==> src/rtl/cpu_pkg.sv <==
// Shared CPU types: M_MUX select encoding, the M_MUX controller states and
// requester indices, plus the modulo-3 successor used by the round-robin logic.
package cpu_pkg;

   typedef enum logic [1:0] {
      SEL_INSTR = 2'd0,
      SEL_MMR   = 2'd1,
      SEL_STACK = 2'd2,
      SEL_ZERO  = 2'd3
   } mux_sel_e;

   typedef enum logic [1:0] {
      IDLE = 2'd0,
      WAIT = 2'd1,
      LOAD = 2'd2
   } m_mux_ctrl_state_e;

   localparam logic [1:0] REQ_INSTR = 2'd0;
   localparam logic [1:0] REQ_MMR   = 2'd1;
   localparam logic [1:0] REQ_STACK = 2'd2;

   // Successor in the 0 -> 1 -> 2 -> 0 ring; the unused code 3 folds to 0.
   function automatic logic [1:0] rr_next(input logic [1:0] k);
      return (k >= 2'd2) ? 2'd0 : k + 2'd1;
   endfunction

endpackage

==> src/rtl/m_mux_ctrl_arb.sv <==
// Three-way round-robin arbiter: searches ptr, ptr+1, ptr+2 (mod 3) and
// returns the first requester found as a one-hot grant plus its index.
module rr_arbiter3
   import cpu_pkg::*;
(
   input  logic [2:0] req,
   input  logic [1:0] ptr,
   output logic [2:0] gnt,
   output logic [1:0] idx
);

   logic [1:0] cand;
   logic       found;

   always_comb begin
      gnt   = 3'b000;
      idx   = REQ_INSTR;
      found = 1'b0;
      cand  = (ptr == 2'd3) ? REQ_INSTR : ptr;
      for (int i = 0; i < 3; i++) begin
         if (!found && req[cand]) begin
            found     = 1'b1;
            gnt[cand] = 1'b1;
            idx       = cand;
         end
         cand = rr_next(cand);
      end
   end

endmodule

==> src/rtl/m_mux_ctrl.sv <==
// M_MUX sequencing controller: round-robin owner selection, per-source settle
// time on the select, then a one-cycle MDR load strobe and completion pulse.
module m_mux_ctrl
   import cpu_pkg::*;
#(
   parameter int WAIT_INSTR = 1,
   parameter int WAIT_MMR   = 2,
   parameter int WAIT_STACK = 0
) (
   input  logic       clk,
   input  logic       rst,
   input  logic [2:0] req,
   output logic [2:0] grant,
   output logic [2:0] done,
   output logic [1:0] sel,
   output logic       mdr_load,
   output logic       busy,
   output logic [1:0] dbg_state
);

   if (WAIT_INSTR < 0 || WAIT_INSTR > 15 || WAIT_MMR < 0 || WAIT_MMR > 15 ||
       WAIT_STACK < 0 || WAIT_STACK > 15) begin : g_param_err
      $error("m_mux_ctrl: WAIT_* parameters must be within 0..15");
   end

   localparam logic [3:0] W_INSTR = 4'(WAIT_INSTR);
   localparam logic [3:0] W_MMR   = 4'(WAIT_MMR);
   localparam logic [3:0] W_STACK = 4'(WAIT_STACK);

   function automatic logic [3:0] wait_of(input logic [1:0] k);
      case (k)
         REQ_INSTR: return W_INSTR;
         REQ_MMR:   return W_MMR;
         REQ_STACK: return W_STACK;
         default:   return 4'd0;
      endcase
   endfunction

   m_mux_ctrl_state_e state, state_n;
   logic [3:0]        cnt, cnt_n;
   logic [2:0]        grant_n;
   logic [1:0]        sel_n;
   logic [1:0]        owner, owner_n;
   logic [1:0]        rr_ptr, rr_ptr_n;
   logic [2:0]        arb_gnt;
   logic [1:0]        arb_idx;

   rr_arbiter3 u_arb (
      .req (req),
      .ptr (rr_ptr),
      .gnt (arb_gnt),
      .idx (arb_idx)
   );

   always_ff @(posedge clk) begin
      if (rst) begin
         state  <= IDLE;
         cnt    <= 4'd0;
         grant  <= 3'b000;
         sel    <= SEL_ZERO;
         owner  <= REQ_INSTR;
         rr_ptr <= REQ_INSTR;
      end else begin
         state  <= state_n;
         cnt    <= cnt_n;
         grant  <= grant_n;
         sel    <= sel_n;
         owner  <= owner_n;
         rr_ptr <= rr_ptr_n;
      end
   end

   always_comb begin
      state_n  = state;
      cnt_n    = cnt;
      grant_n  = grant;
      sel_n    = sel;
      owner_n  = owner;
      rr_ptr_n = rr_ptr;
      case (state)
         IDLE: begin
            if (|req) begin
               grant_n = arb_gnt;
               sel_n   = arb_idx;
               owner_n = arb_idx;
               cnt_n   = wait_of(arb_idx);
               state_n = (wait_of(arb_idx) == 4'd0) ? LOAD : WAIT;
            end
         end
         WAIT: begin
            // Count of 1 is the last settle cycle; 0 cannot occur here but is
            // treated the same so the FSM can never stall.
            if (cnt <= 4'd1) state_n = LOAD;
            if (cnt != 4'd0) cnt_n = cnt - 4'd1;
         end
         LOAD: begin
            state_n  = IDLE;
            cnt_n    = 4'd0;
            grant_n  = 3'b000;
            sel_n    = SEL_ZERO;
            rr_ptr_n = rr_next(owner);
         end
         default: begin
            state_n = IDLE;
            grant_n = 3'b000;
            sel_n   = SEL_ZERO;
         end
      endcase
   end

   assign mdr_load  = (state == LOAD);
   assign done      = mdr_load ? grant : 3'b000;
   assign busy      = (state != IDLE);
   assign dbg_state = state;

   a_grant_onehot0 : assert property (@(posedge clk) disable iff (rst) $onehot0(grant));
   a_done_load     : assert property (@(posedge clk) disable iff (rst) (|done) |-> mdr_load);
   a_sel_zero      : assert property (@(posedge clk) disable iff (rst)
                                      ((sel == SEL_ZERO) == (grant == 3'b000)));

endmodule

==> config.mk <==
export PLATFORM = ihp-sg13g2
export DESIGN_NAME = m_mux_ctrl
export DESIGN_NICKNAME = d
export VERILOG_FILES = /design/src/rtl/cpu_pkg.sv /design/src/rtl/m_mux_ctrl_arb.sv /design/src/rtl/m_mux_ctrl.sv
export SDC_FILE = /design/constraint.sdc
export NUM_CORES = 1
export LEC_CHECK = 0
export ABC_CLOCK_PERIOD_IN_PS = 2400
export BUFFER_PORTS_ARGS = -buffer_cell sg13g2_buf_2
export CAP_MARGIN = 25
export CORE_AREA = 20 20 83 86
export DETAILED_ROUTE_END_ITERATION = 7
export DIE_AREA = 0 0 103 106
export GPL_TIMING_DRIVEN = 0
export SLEW_MARGIN = 15
export SYNTH_ARGS = -nofsm -noshare
export SYNTH_HDL_FRONTEND = slang
export SYNTH_HIERARCHICAL = 1
export SYNTH_SLANG_ARGS = --single-unit
==> constraint.sdc <==
create_clock -name clk -period 2.4 [get_ports clk]
set_input_delay 0.48 -clock clk [delete_from_list [all_inputs] [get_ports clk]]
set_output_delay 0.48 -clock clk [all_outputs]
set_load 0.05 [all_outputs]
Word-level counts from Yosys, hierarchy flattened

Cells that the tools add are included.

Bits in registers: 15
Latch bits: 0
Bits in writable memories: 0
Bits in read-only memories: 0
Memories: 0

$add $sub $neg: 4
$mul: 0
Divide/modulo/power cells: 0
$lt $le $gt $ge: 10
Equality and inequality tests: 7
Shifts and indexed selects: 0
Muxes and demuxes: 38
Bitwise logic cells: 3
Reductions and logical operators: 18

Operators by type and width:

| cell                | count |
|---|---|
| $mux 2              | 11 |
| $mux 3              | 5 |
| $mux 4              | 3 |
| $pmux 2 s2          | 3 |
| $pmux 4 s3          | 1 |
| $lt 2x3->1 const B  | 3 |
| $mux 1              | 8 |
| $add 2x1->2 const B | 3 |
| $bmux 1 s2          | 3 |
| $demux 1 s2         | 3 |
| $ge 2x1->1 const B  | 3 |
| $ge 2x2->1 const B  | 3 |
| $ne 2x2->1 const B  | 3 |
| $or 3x3->3          | 2 |
| $pmux 3 s2          | 1 |
| $reduce_and 2->1    | 3 |
| $logic_and 1x1->1   | 5 |
| $eq 2x1->1 const B  | 2 |
| $eq 2x2->1 const B  | 2 |
| $le 4x1->1 const B  | 1 |
| $logic_not 2->1     | 2 |
| $logic_not 4->1     | 1 |
| $reduce_bool 4->1   | 1 |
| $sub 4x1->4 const B | 1 |
| other kinds (6)     | 7 |

Depth between registers and ports, before layout

Gate-level depths: netlist of run 1.

Depth after elaboration: 19
Mapped depth: 7
Depth with buffers taken out: 6

By module

The synthesis of run 1 kept the hierarchy.

Modules (own cells, without submodules):

| module      | instances | cells each | area each (µm²) | seq. area each (µm²) |
|---|---|---|---|---|
| m_mux_ctrl  | 1         | 92         | 1458.7          | 734.8 |
| rr_arbiter3 | 1         | 14         | 139.7           | 0.0 |

Least setup slack after synthesis of run 1

Ideal clock, no wire load.

Path kind: reg-to-output
From: register state[1], in the netlist dbg_state[1]
To: output port done[0]
Data arrival time: 1.142 ns
Data required time: 1.920 ns
Setup slack: 0.778 ns
Cell stages (with the launch flop): 5
Buffers on the path: 1
Path through: dfrbpq_1 > buf_1 > nand2b_1 > inv_1 > and2_1

Word-level cells in the longest chain between the ends: 2

Ends and longest elaborated chain:

| item                   | line              | source |
|---|---|---|
| from (decl)            | m_mux_ctrl.sv:39  | `m_mux_ctrl_state_e state, state_n;` |
| from (signal assigned) | m_mux_ctrl.sv:64  | `state <= state_n;` |
| $eq 2x2->1             | m_mux_ctrl.sv:111 | `assign mdr_load = (state == LOAD);` |
| named net mdr_load     | m_mux_ctrl.sv:16  | `output logic mdr_load,` |
| $mux 3                 | m_mux_ctrl.sv:112 | `assign done = mdr_load ? grant : 3'b000;` |
| to (decl)              | m_mux_ctrl.sv:14  | `output logic [2:0] done,` |

The timed path passes the listed nets, and every way through them passes these cells.

Worst setup path in the final report of run 1

From: register state[0], in the netlist dbg_state[0]
To: output port done[1]

Word-level cells in the longest chain between the ends: 2

Ends and longest elaborated chain:

| item       | line |
|---|---|
| $eq 2x2->1 | m_mux_ctrl.sv:111 |
| $mux 3     | m_mux_ctrl.sv:112 |

No other way between the ends.

==> impl_metrics.py, run 1 <==
metrics = {
    "outcome": {
        "run_status": "finished clean",
    },
    "cts": {
        "cts_setup_buffers": 0,
        "ctsHoldBuffers": 0,
        "cts.sinks": 15,
        "clk_pin_slew_ps": 50,
        "insertion_delay_ps": 180,
        "clock_path_buffers": 2,
        "cts.repair.resized": 0,
        "cts-root-buf": "buf_2",
        "htreeDepth": 2,
        "numCtsBuffers": 5,
        "cts_tree": "built",
    },
    "placement": {
        "place_ws_ps": 866.8,
        "dp_hpwl_um": 2227,
        "port_buffers": 16,
        "gp_congestion": 0.4979,
        "post-place-cells": 140,
    },
    "sta": {
        "tns_ps": 0,
        "slew_viol_final": 0,
        "setup_viol": 0,
        "hold_violations": 0,
        "clock_skew_ps": 8.777,
        "fmax_mhz": 593.1,
        "whs_ps": 305.6,
        "drv_fanout": 0,
        "post-route-period-util_pct": 70.25,
        "relSlewSlack_pct": 87.33,
        "period_needed_ps": 1686,
        "layout_setup_ws_ps": 713.9,
        "rsz0062_at_grt": "false",
        "worst_pin_slew_ps": 317.8,
    },
    "route": {
        "routed_via_density": 5.274,
        "vias": 770,
        "wl_um": 2782,
        "dr_wl_metal3_um": 1241,
        "drc": 0,
        "ant_nets": 0,
        "firstDrtPassIters": 3,
        "wl_per_cell_um": 19.05,
        "dr_wl_metal4_um": 24,
        "drtIter0Drc": 42,
        "wl_metal2_um": 1516,
    },
    "cells_and_area": {
        "final_layout_size_suffix_gt1_share_pct": 16.44,
        "antennaDiodeCount": 0,
        "finalNetCount": 152,
        "n_fill_cell": 249,
        "finalNonFillerCells": 146,
        "area_growth_syn_to_layout_pct": 20.43,
    },
    "global_routing": {
        "overflow": 0,
        "grt_start_max_net_pins": 9,
        "grt_antenna_before_repair": 0,
        "grt_pass1_wl_um": 4860,
        "grt_pass1_vias": 829,
        "grt_usage_pct": 4.181,
    },
    "worst_setup_path": {
        "crit_arrival_ps": 1210,
        "end_kind": "output port",
        "path_cells": "buf_1 > buf_1 > nand2b_1 > inv_1 > and2_1 > buf_2",
        "worstRegToRegCells": 7,
        "crit_required_ps": 1920,
        "crit_top_cell": "buf_1",
        "slowest_delay_ps": 220,
        "crit_fanout": 8,
        "worstSetupPathType": "reg -> out",
        "r2r-start": "rr_ptr[1]$_SDFFE_PP0P_",
        "r2r_end": "cnt[0]$_SDFFE_PP0P_",
        "crit_slowest_cell": "dfrbpq_1",
        "cp-start-kind": "flop",
        "reg2reg_setup_slack_ps": 1160,
    },
    "yosys": {
        "synth-seq-cells": 15,
        "syn_avg_cell_area_sq_um": 15.08,
        "synth_warnings": 4,
        "synth_seq_area_share_pct": 45.97,
        "yosysTopAreaCellShare_pct": 45.97,
        "synthTopCellsByArea": "dfrbpq_1 46%, a21oi_1 4.5%, and2_1 4.5%, o21ai_1 4.5%, a221oi_1 3.6%",
        "netlist_area_sq_um": 1598,
        "synthCells": 106,
        "ys_types": 26,
        "synth_flop_cell": "dfrbpq_1",
        "synth_largest_area_cell": "dfrbpq_1",
    },
    "hold_path": {
        "worstHoldStart": "cnt[3]$_SDFFE_PP0P_",
        "worst_hold_path.num_cells": 2,
        "hold_path.class": "reg -> reg",
        "holdPathEnd": "cnt[3]$_SDFFE_PP0P_",
    },
    "power_and_ir_drop": {
        "power_w": 0.0006256,
        "ir_drop_mv": 1.936,
        "powerDensity_nw_per_um2": 325.0,
        "leakage_nw": 118.2,
    },
    "job": {
        "cap_violations": 0,
    },
    "floorplan": {
        "die_x_um": 103,
        "die_area_sq_um": 10920,
        "core_area_sq_um": 3774,
        "rows": 16,
        "ioPinCount": 17,
        "n_tap_cell": 0,
        "start_util_pct": 42.36,
        "die-height_um": 106,
    },
}
[per-stage QoR]
step	cell area, sq um	utilization, %
after floorplan	1700	-
after global placement	1845	48.89
after detailed placement	1874	49.66
after CTS	1925	51.01
after global routing	1925	51.01
final	1925	51.01
[where the power goes]
group / total, W / internal (W) / switching, W
logic: 0.000147 / 0.0000571 / 0.0000897
registers: 0.000381 / 0.000366 / 0.0000146
clock network: 0.0000979 / 0.0000424 / 0.0000555
[worst max-delay path by stage]
stage	cells after the start	end	start	slack, ps
after floorplan	4	done[0]	dbg_state[1]$_SDFFE_PP0P_	780
after global placement	8	cnt[0]$_SDFFE_PP0P_	req[0]	900
after detailed placement	8	cnt[0]$_SDFFE_PP0P_	req[0]	870
after CTS	6	done[1]	dbg_state[0]$_SDFFE_PP0P_	720
after global routing	6	done[1]	dbg_state[0]$_SDFFE_PP0P_	580
final	6	done[1]	dbg_state[0]$_SDFFE_PP0P_	710
[critical path: cells and delay by family, from the launching register on]
family                 cells  cell delay, ps
AND/OR/NAND/NOR            2             290
buffers and inverters      4             520
flip-flops                 1             220
[metal layers]
layer	part of all wire [%]	GRT usage (%)	up-vias
Metal5	0	0	-
Metal4	0.86	0	0
Metal3	45	6.781	8
Metal2	54	10.48	327
Metal1	-	-	435
[cell usage in the layout, fill, tap and decap left out, types with 6 or more instances in the layout]
| master | n |
|---|---|
| nand2b_1 | 6 |
| o21ai_1 | 8 |
| and2_1 | 8 |
| dfrbpq_1 | 15 |
| nand2_1 | 6 |
| tiehi | 15 |
| inv_1 | 11 |
| buf_1 | 9 |
| nor2_1 | 7 |
| buf_2 | 21 |
| a21oi_1 | 8 |
[flip-flops by register name (all words and copies together), names as in the netlist]
name / cells
cnt: 4
dbg_state: 2
grant: 3
owner: 2
rr_ptr: 2
sel: 2
[logic make-up (layout without fill, tap and decap cells)]
group / Yosys count / count (layout) / synth area share, %
buffers and inverters: 15 / 41 / 5.676
xor gates and xnor gates: 3 / 3 / 2.724
other: 1 / 15 / 0.4540
DFF: 15 / 15 / 45.97
AOI/OAI and AO/OA: 22 / 22 / 14.19
muxes: 3 / 3 / 3.405
and+or+nand+nor: 47 / 47 / 27.58
[area by class of cell]
type,count,area [sq um],share of cell area (%)
multi-input combinational,75,765.7,39.77
sequential,15,734.8,38.17
timing repair buffer,20,174.2,9.048
tie,15,108.9,5.655
inverter,10,54.43,2.828
clock buffer,5,45.36,2.356
buffer,5,36.29,1.885
clock inverter,1,5.443,0.2828
[Yosys cell counts, types with 4 or more instances]
cell / n
dfrbpq_1: 15
inv_1: 10
a21oi_1: 8
and2_1: 8
o21ai_1: 8
nor2_1: 7
nand2_1: 6
nand2b_1: 6
buf_1: 5
a221oi_1: 4
nor2b_1: 4
nor3_1: 4
(Power assumes the default switching activity.)
==> inputs of run 2 (changes only) <==
--- a/config.mk
+++ b/config.mk
@@ -5,7 +5,7 @@
 export SDC_FILE = /design/constraint.sdc
 export NUM_CORES = 1
 export LEC_CHECK = 0
-export ABC_CLOCK_PERIOD_IN_PS = 2400
+export ABC_CLOCK_PERIOD_IN_PS = 1660
 export BUFFER_PORTS_ARGS = -buffer_cell sg13g2_buf_2
 export CAP_MARGIN = 25
 export CORE_AREA = 20 20 83 86
==> constraint.sdc (replaced) <==
create_clock -name clk -period 1.66 [get_ports clk]
set_input_delay 0.332 -clock clk [delete_from_list [all_inputs] [get_ports clk]]
set_output_delay 0.332 -clock clk [all_outputs]
set_load 0.05 [all_outputs]
==> impl_metrics.py, run 2 (synthesis results as in run 1) <==
metrics = {
    "sta": {
        "drv_fanout": 0,
        "hold_violations": 0,
        "slew_viol_final": 0,
        "setup_viol": 0,
        "rsz0062_at_grt": "false",
        "clock_skew_ps": 8.777,
        "worst_pin_slew_ps": 317.8,
        "period_needed_ps": 1495,
        "tns_ps": 0,
        "fmax_mhz": 668.9,
        "post-route-period-util_pct": 90.07,
        "relSlewSlack_pct": 87.33,
        "whs_ps": 305.6,
    },
    "worst_setup_path": {
        "worstSetupPathType": "reg -> out",
        "worstRegToRegCells": 7,
        "crit_required_ps": 1330,
        "end_kind": "output port",
        "crit_path_start": "dbg_state[0]$_SDFFE_PP0P_",
        "endpoint": "done[1]",
        "slowest_delay_ps": 220,
        "crit_top_cell": "buf_1",
        "r2r-start": "rr_ptr[1]$_SDFFE_PP0P_",
        "crit_family": "buffers and inverters",
        "crit_slowest_cell": "dfrbpq_1",
        "cp-start-kind": "flop",
        "path_cells": "buf_1 > buf_1 > nand2b_1 > inv_2 > and2_1 > buf_2",
        "reg2reg_setup_slack_ps": 420,
        "worst-path-stages": 6,
        "crit_fanout": 8,
        "crit_arrival_ps": 1160,
        "cp.buffers_inverters": 4,
        "r2r_end": "cnt[0]$_SDFFE_PP0P_",
    },
    "power_and_ir_drop": {
        "leakage_nw": 118.3,
        "powerDensity_nw_per_um2": 469.6,
        "ir_drop_mv": 2.803,
    },
    "route": {
        "routed_via_density": 5.274,
        "wl_um": 2782,
        "wl_per_cell_um": 19.05,
        "vias": 770,
        "drc": 0,
        "firstDrtPassIters": 3,
        "drtIter0Drc": 37,
        "ant_nets": 0,
    },
    "floorplan": {
        "die_x_um": 103,
        "rows": 16,
        "start_util_pct": 42.36,
        "core_area_sq_um": 3774,
        "die-height_um": 106,
        "die_area_sq_um": 10920,
        "n_tap_cell": 0,
        "ioPinCount": 17,
    },
    "cts": {
        "cts.sinks": 15,
        "htreeDepth": 2,
        "cts-root-buf": "buf_2",
        "clock_path_buffers": 2,
        "insertion_delay_ps": 180,
        "cts_setup_buffers": 0,
        "ctsHoldBuffers": 0,
        "clk_pin_slew_ps": 50,
        "numCtsBuffers": 5,
        "cts_tree": "built",
    },
    "cells_and_area": {
        "top_regs": "cnt: 4 flops, grant: 3 flops",
        "top_register": "cnt",
        "finalNetCount": 152,
        "largest_register_ff_count": 4,
        "final_common_cell": "buf_2",
        "layout_common_cells": "21 x buf_2, 15 x dfrbpq_1, 15 x tiehi",
        "area_growth_syn_to_layout_pct": 20.54,
        "antennaDiodeCount": 0,
        "final_layout_size_suffix_gt1_share_pct": 17.12,
    },
    "placement": {
        "port_buffers": 16,
        "gp_congestion": 0.4979,
        "dp_hpwl_um": 2227,
    },
    "outcome": {
        "run_status": "finished clean",
    },
    "global_routing": {
        "grt_antenna_before_repair": 0,
        "overflow": 0,
        "grt_usage_pct": 4.181,
        "grt_pass1_vias": 829,
        "grt_pass1_wl_um": 4860,
        "grt_start_max_net_pins": 9,
    },
    "job": {
        "cap_violations": 0,
    },
    "hold_path": {
        "hold_path.class": "reg -> reg",
    },
}
## run 2: what timing repair did
action / in CTS / in global routing
hold endpoints to repair: 0 / 0
resized for setup: 0 / 1
setup endpoints to repair: 0 / 2
## run 2: cell type report
class / instances / area (sq um)
buffer: 5 / 36.29
multi-input combinational: 75 / 765.7
inverter: 10 / 56.25
timing repair buffer: 20 / 174.2
fill: 248 / 1847
clock buffer: 5 / 45.36
tie: 15 / 108.9
clock inverter: 1 / 5.443
sequential: 15 / 734.8
## run 2: worst min path at each step
| stage | from | end | slack [ps] | cells after the start |
|---|---|---|---|---|
| 5_1_grt | cnt[3]$_SDFFE_PP0P_ | cnt[3]$_SDFFE_PP0P_ | 340 | 2 |
| 2_1_floorplan | cnt[3]$_SDFFE_PP0P_ | cnt[3]$_SDFFE_PP0P_ | 270 | 2 |
| 3_3_place_gp | cnt[3]$_SDFFE_PP0P_ | cnt[3]$_SDFFE_PP0P_ | 290 | 2 |
| 3_5_place_dp | cnt[3]$_SDFFE_PP0P_ | cnt[3]$_SDFFE_PP0P_ | 290 | 2 |
| 6_report | cnt[3]$_SDFFE_PP0P_ | cnt[3]$_SDFFE_PP0P_ | 310 | 2 |
| 4_1_cts | cnt[3]$_SDFFE_PP0P_ | cnt[3]$_SDFFE_PP0P_ | 310 | 2 |
## run 2: tightest hold or removal path: cells and delay by family, from the launching register on
kind / cells / cell delay [ps]
flops: 1 / 200
buf+inv: 1 / 40
simple gates: 1 / 40
## run 2: through the flow
stage / cell area [sq um] / total power (W) / instances / util (%) / setup WS, ps
floorplan: 1700 / 0.0007146 / 120 / - / 186.1
global placement: 1845 / 0.0007651 / 136 / 48.89 / 304.8
detailed placement: 1874 / 0.0007712 / 140 / 49.66 / 274.8
CTS: 1925 / 0.0009127 / 146 / 51.01 / 123.6
global route: 1927 / 0.0009561 / 146 / 51.06 / 39.43
finish: 1927 / 0.0009048 / 146 / 51.06 / 164.9
## run 2: layer usage
layer / track usage, % / vias up / wire length, um
Metal5: 0 / - / 0
Metal1: - / 435 / -
Metal3: 6.781 / 8 / 1241
Metal2: 10.48 / 327 / 1516
Metal4: 0 / 0 / 24
## run 2: power breakdown
group	switching, W	internal, W
clock network	0.0000802	0.0000612
logic	0.000130	0.0000827
registers	0.0000211	0.000530
==> inputs of run 3 (changes only) <==
--- a/config.mk
+++ b/config.mk
@@ -6,11 +6,11 @@
 export NUM_CORES = 1
 export LEC_CHECK = 0
 export ABC_CLOCK_PERIOD_IN_PS = 1660
-export BUFFER_PORTS_ARGS = -buffer_cell sg13g2_buf_2
 export CAP_MARGIN = 25
 export CORE_AREA = 20 20 83 86
 export DETAILED_ROUTE_END_ITERATION = 7
 export DIE_AREA = 0 0 103 106
+export DONT_BUFFER_PORTS = 1
 export GPL_TIMING_DRIVEN = 0
 export SLEW_MARGIN = 15
 export SYNTH_ARGS = -nofsm -noshare
==> impl_metrics.py, run 3 (synthesis results as in run 1) <==
metrics = {
    "outcome": {
        "run_status": "finished clean",
    },
    "global_routing": {
        "grtUsagemetal2_pct": 10.67,
        "overflow": 0,
        "grt_start_max_net_pins": 9,
        "grt_usage_pct": 3.950,
        "grt-busiest-layer": "Metal2",
        "use_metal4_pct": 0,
        "grt_pass1_vias": 716,
        "grt_antenna_before_repair": 0,
        "grt_pass1_wl_um": 4464,
        "grt_use_metal3_pct": 5.859,
    },
    "worst_setup_path": {
        "crit_family": "simple AND/OR/NAND/NOR gates",
        "path_cells": "buf_1 > buf_1 > nand2b_2 > inv_4 > and2_2",
        "crit_slowest_cell": "dfrbpq_2",
        "worst-path-stages": 5,
        "cp.buffers_inverters": 3,
        "crit_fanout": 8,
        "reg2reg_setup_slack_ps": 430,
        "crit_arrival_ps": 1220,
        "cp-start-kind": "flop",
        "worstRegToRegCells": 7,
        "crit_top_cell": "buf_1",
        "slowest_delay_ps": 270,
        "end_kind": "output port",
        "crit_required_ps": 1330,
        "worstSetupPathType": "reg -> out",
    },
    "cells_and_area": {
        "top_regs": "cnt: 4 flops, grant: 3 flops",
        "finalNetCount": 136,
        "final-seq-area_sq_um": 738.5,
        "final_common_cell": "tiehi",
        "top_register": "cnt",
        "n_fill_cell": 240,
        "final_layout_size_suffix_gt1_share_pct": 11.54,
        "antennaDiodeCount": 0,
        "layout_common_cells": "15 x tiehi, 13 x dfrbpq_1, 10 x inv_1",
        "fin_area_sq_um": 1800,
        "finalNonFillerCells": 130,
        "largest_register_ff_count": 4,
        "multi_input_area_sq_um": 776.6,
        "area_growth_syn_to_layout_pct": 12.60,
    },
    "sta": {
        "clock_skew_ps": 6.263,
        "worst_pin_slew_ps": 311.8,
        "hold_violations": 0,
        "whs_ps": 302.0,
        "period_needed_ps": 1549,
        "drv_fanout": 0,
        "setup_viol": 0,
        "relSlewSlack_pct": 87.56,
        "rsz0062_at_grt": "false",
        "fmax_mhz": 645.5,
        "post-route-period-util_pct": 93.32,
        "slew_viol_final": 0,
    },
    "floorplan": {
        "n_tap_cell": 0,
        "die-height_um": 106,
        "start_util_pct": 42.36,
        "rows": 16,
        "core_area_sq_um": 3774,
        "die_x_um": 103,
        "ioPinCount": 17,
        "die_area_sq_um": 10920,
    },
    "route": {
        "vias": 737,
        "ant_nets": 0,
        "firstDrtPassIters": 4,
        "routed_via_density": 5.669,
        "drc": 0,
        "wl_um": 2785,
        "wl_per_cell_um": 21.42,
        "drtIter0Drc": 43,
    },
    "cts": {
        "cts.sinks": 15,
        "cts_setup_buffers": 0,
        "cts-root-buf": "buf_2",
        "ctsHoldBuffers": 0,
        "clock_path_buffers": 2,
        "cts_tree": "built",
        "numCtsBuffers": 5,
        "htreeDepth": 2,
        "insertion_delay_ps": 180,
        "clk_pin_slew_ps": 50,
    },
    "hold_path": {
        "worst_hold_path.num_cells": 2,
        "hold_path.class": "in -> reg",
    },
    "power_and_ir_drop": {
        "powerDensity_nw_per_um2": 494.4,
        "ir_drop_mv": 2.232,
        "power_w": 0.0008899,
        "leakage_nw": 127.0,
    },
    "placement": {
        "dp_hpwl_um": 2208,
        "post-place-cells": 124,
        "dpl-instance-area_sq_um": 1729,
        "gp_congestion": 0.4954,
        "port_buffers": 0,
    },
    "job": {
        "cap_violations": 0,
    },
}
-- run 3: final timing paths --
path / startpoint / endpoint
max: dbg_state[0]$_SDFFE_PP0P_ / done[2]
min: rst / grant[1]$_SDFFE_PP0P_
max reg2reg: rr_ptr[1]$_SDFFE_PP0P_ / cnt[1]$_SDFFE_PP0P_
min reg2reg: cnt[3]$_SDFFE_PP0P_ / cnt[3]$_SDFFE_PP0P_
-- run 3: stage by stage --
stage / utilization [%] / worst slack, ps / TNS [ps]
CTS: 47.55 / 33.90 / 0
detailed placement: 45.82 / -58.50 / -172.6
floorplan: - / 186.1 / 0
global route: 47.69 / 18.12 / 0
global placement: 45.05 / 40.58 / 0
finish: 47.69 / 110.9 / 0
-- run 3: worst reg2reg max path, delay by kind of cell, from the launching register on --
family	cells	stage delay (ps)
AO/OA/AOI/OAI	1	200
XOR/XNOR	1	110
buffers and inverters	2	270
flip-flops	1	270
AND/OR/NAND/NOR	3	260
-- run 3: area by class of cell --
| class | instances | share of cell area [%] |
|---|---|---|
| Inverter | 10 | 3.327 |
| Clock inverter | 1 | 0.3024 |
| Sequential cell | 15 | 41.03 |
| Clock buffer | 5 | 2.520 |
| Tie cell | 15 | 6.048 |
| Multi-Input combinational cell | 75 | 43.15 |
| Buffer | 5 | 2.016 |
| Timing Repair Buffer | 4 | 1.613 |
-- run 3: routing by layer --
metal	routed length (um)	vias up
Metal3	1245	14
Metal1	-	405
Metal2	1497	318
Metal5	0	-
Metal4	42	0
-- run 3: timing repair --
| action | 4_1_cts | 5_1_grt |
|---|---|---|
| hold endpoints to repair | 0 | 0 |
| gates cloned | 0 | 0 |
| pin swaps | 0 | 0 |
| gates resized for setup | 7 | 1 |
| setup endpoints to repair | 3 | 3 |
-- run 3: power breakdown --
| group | total [W] | internal [W] | switching (W) |
|---|---|---|---|
| clock | 0.000142 | 0.0000612 | 0.0000805 |
| combinational | 0.000160 | 0.0000681 | 0.0000922 |
| sequential | 0.000588 | 0.000532 | 0.0000562 |
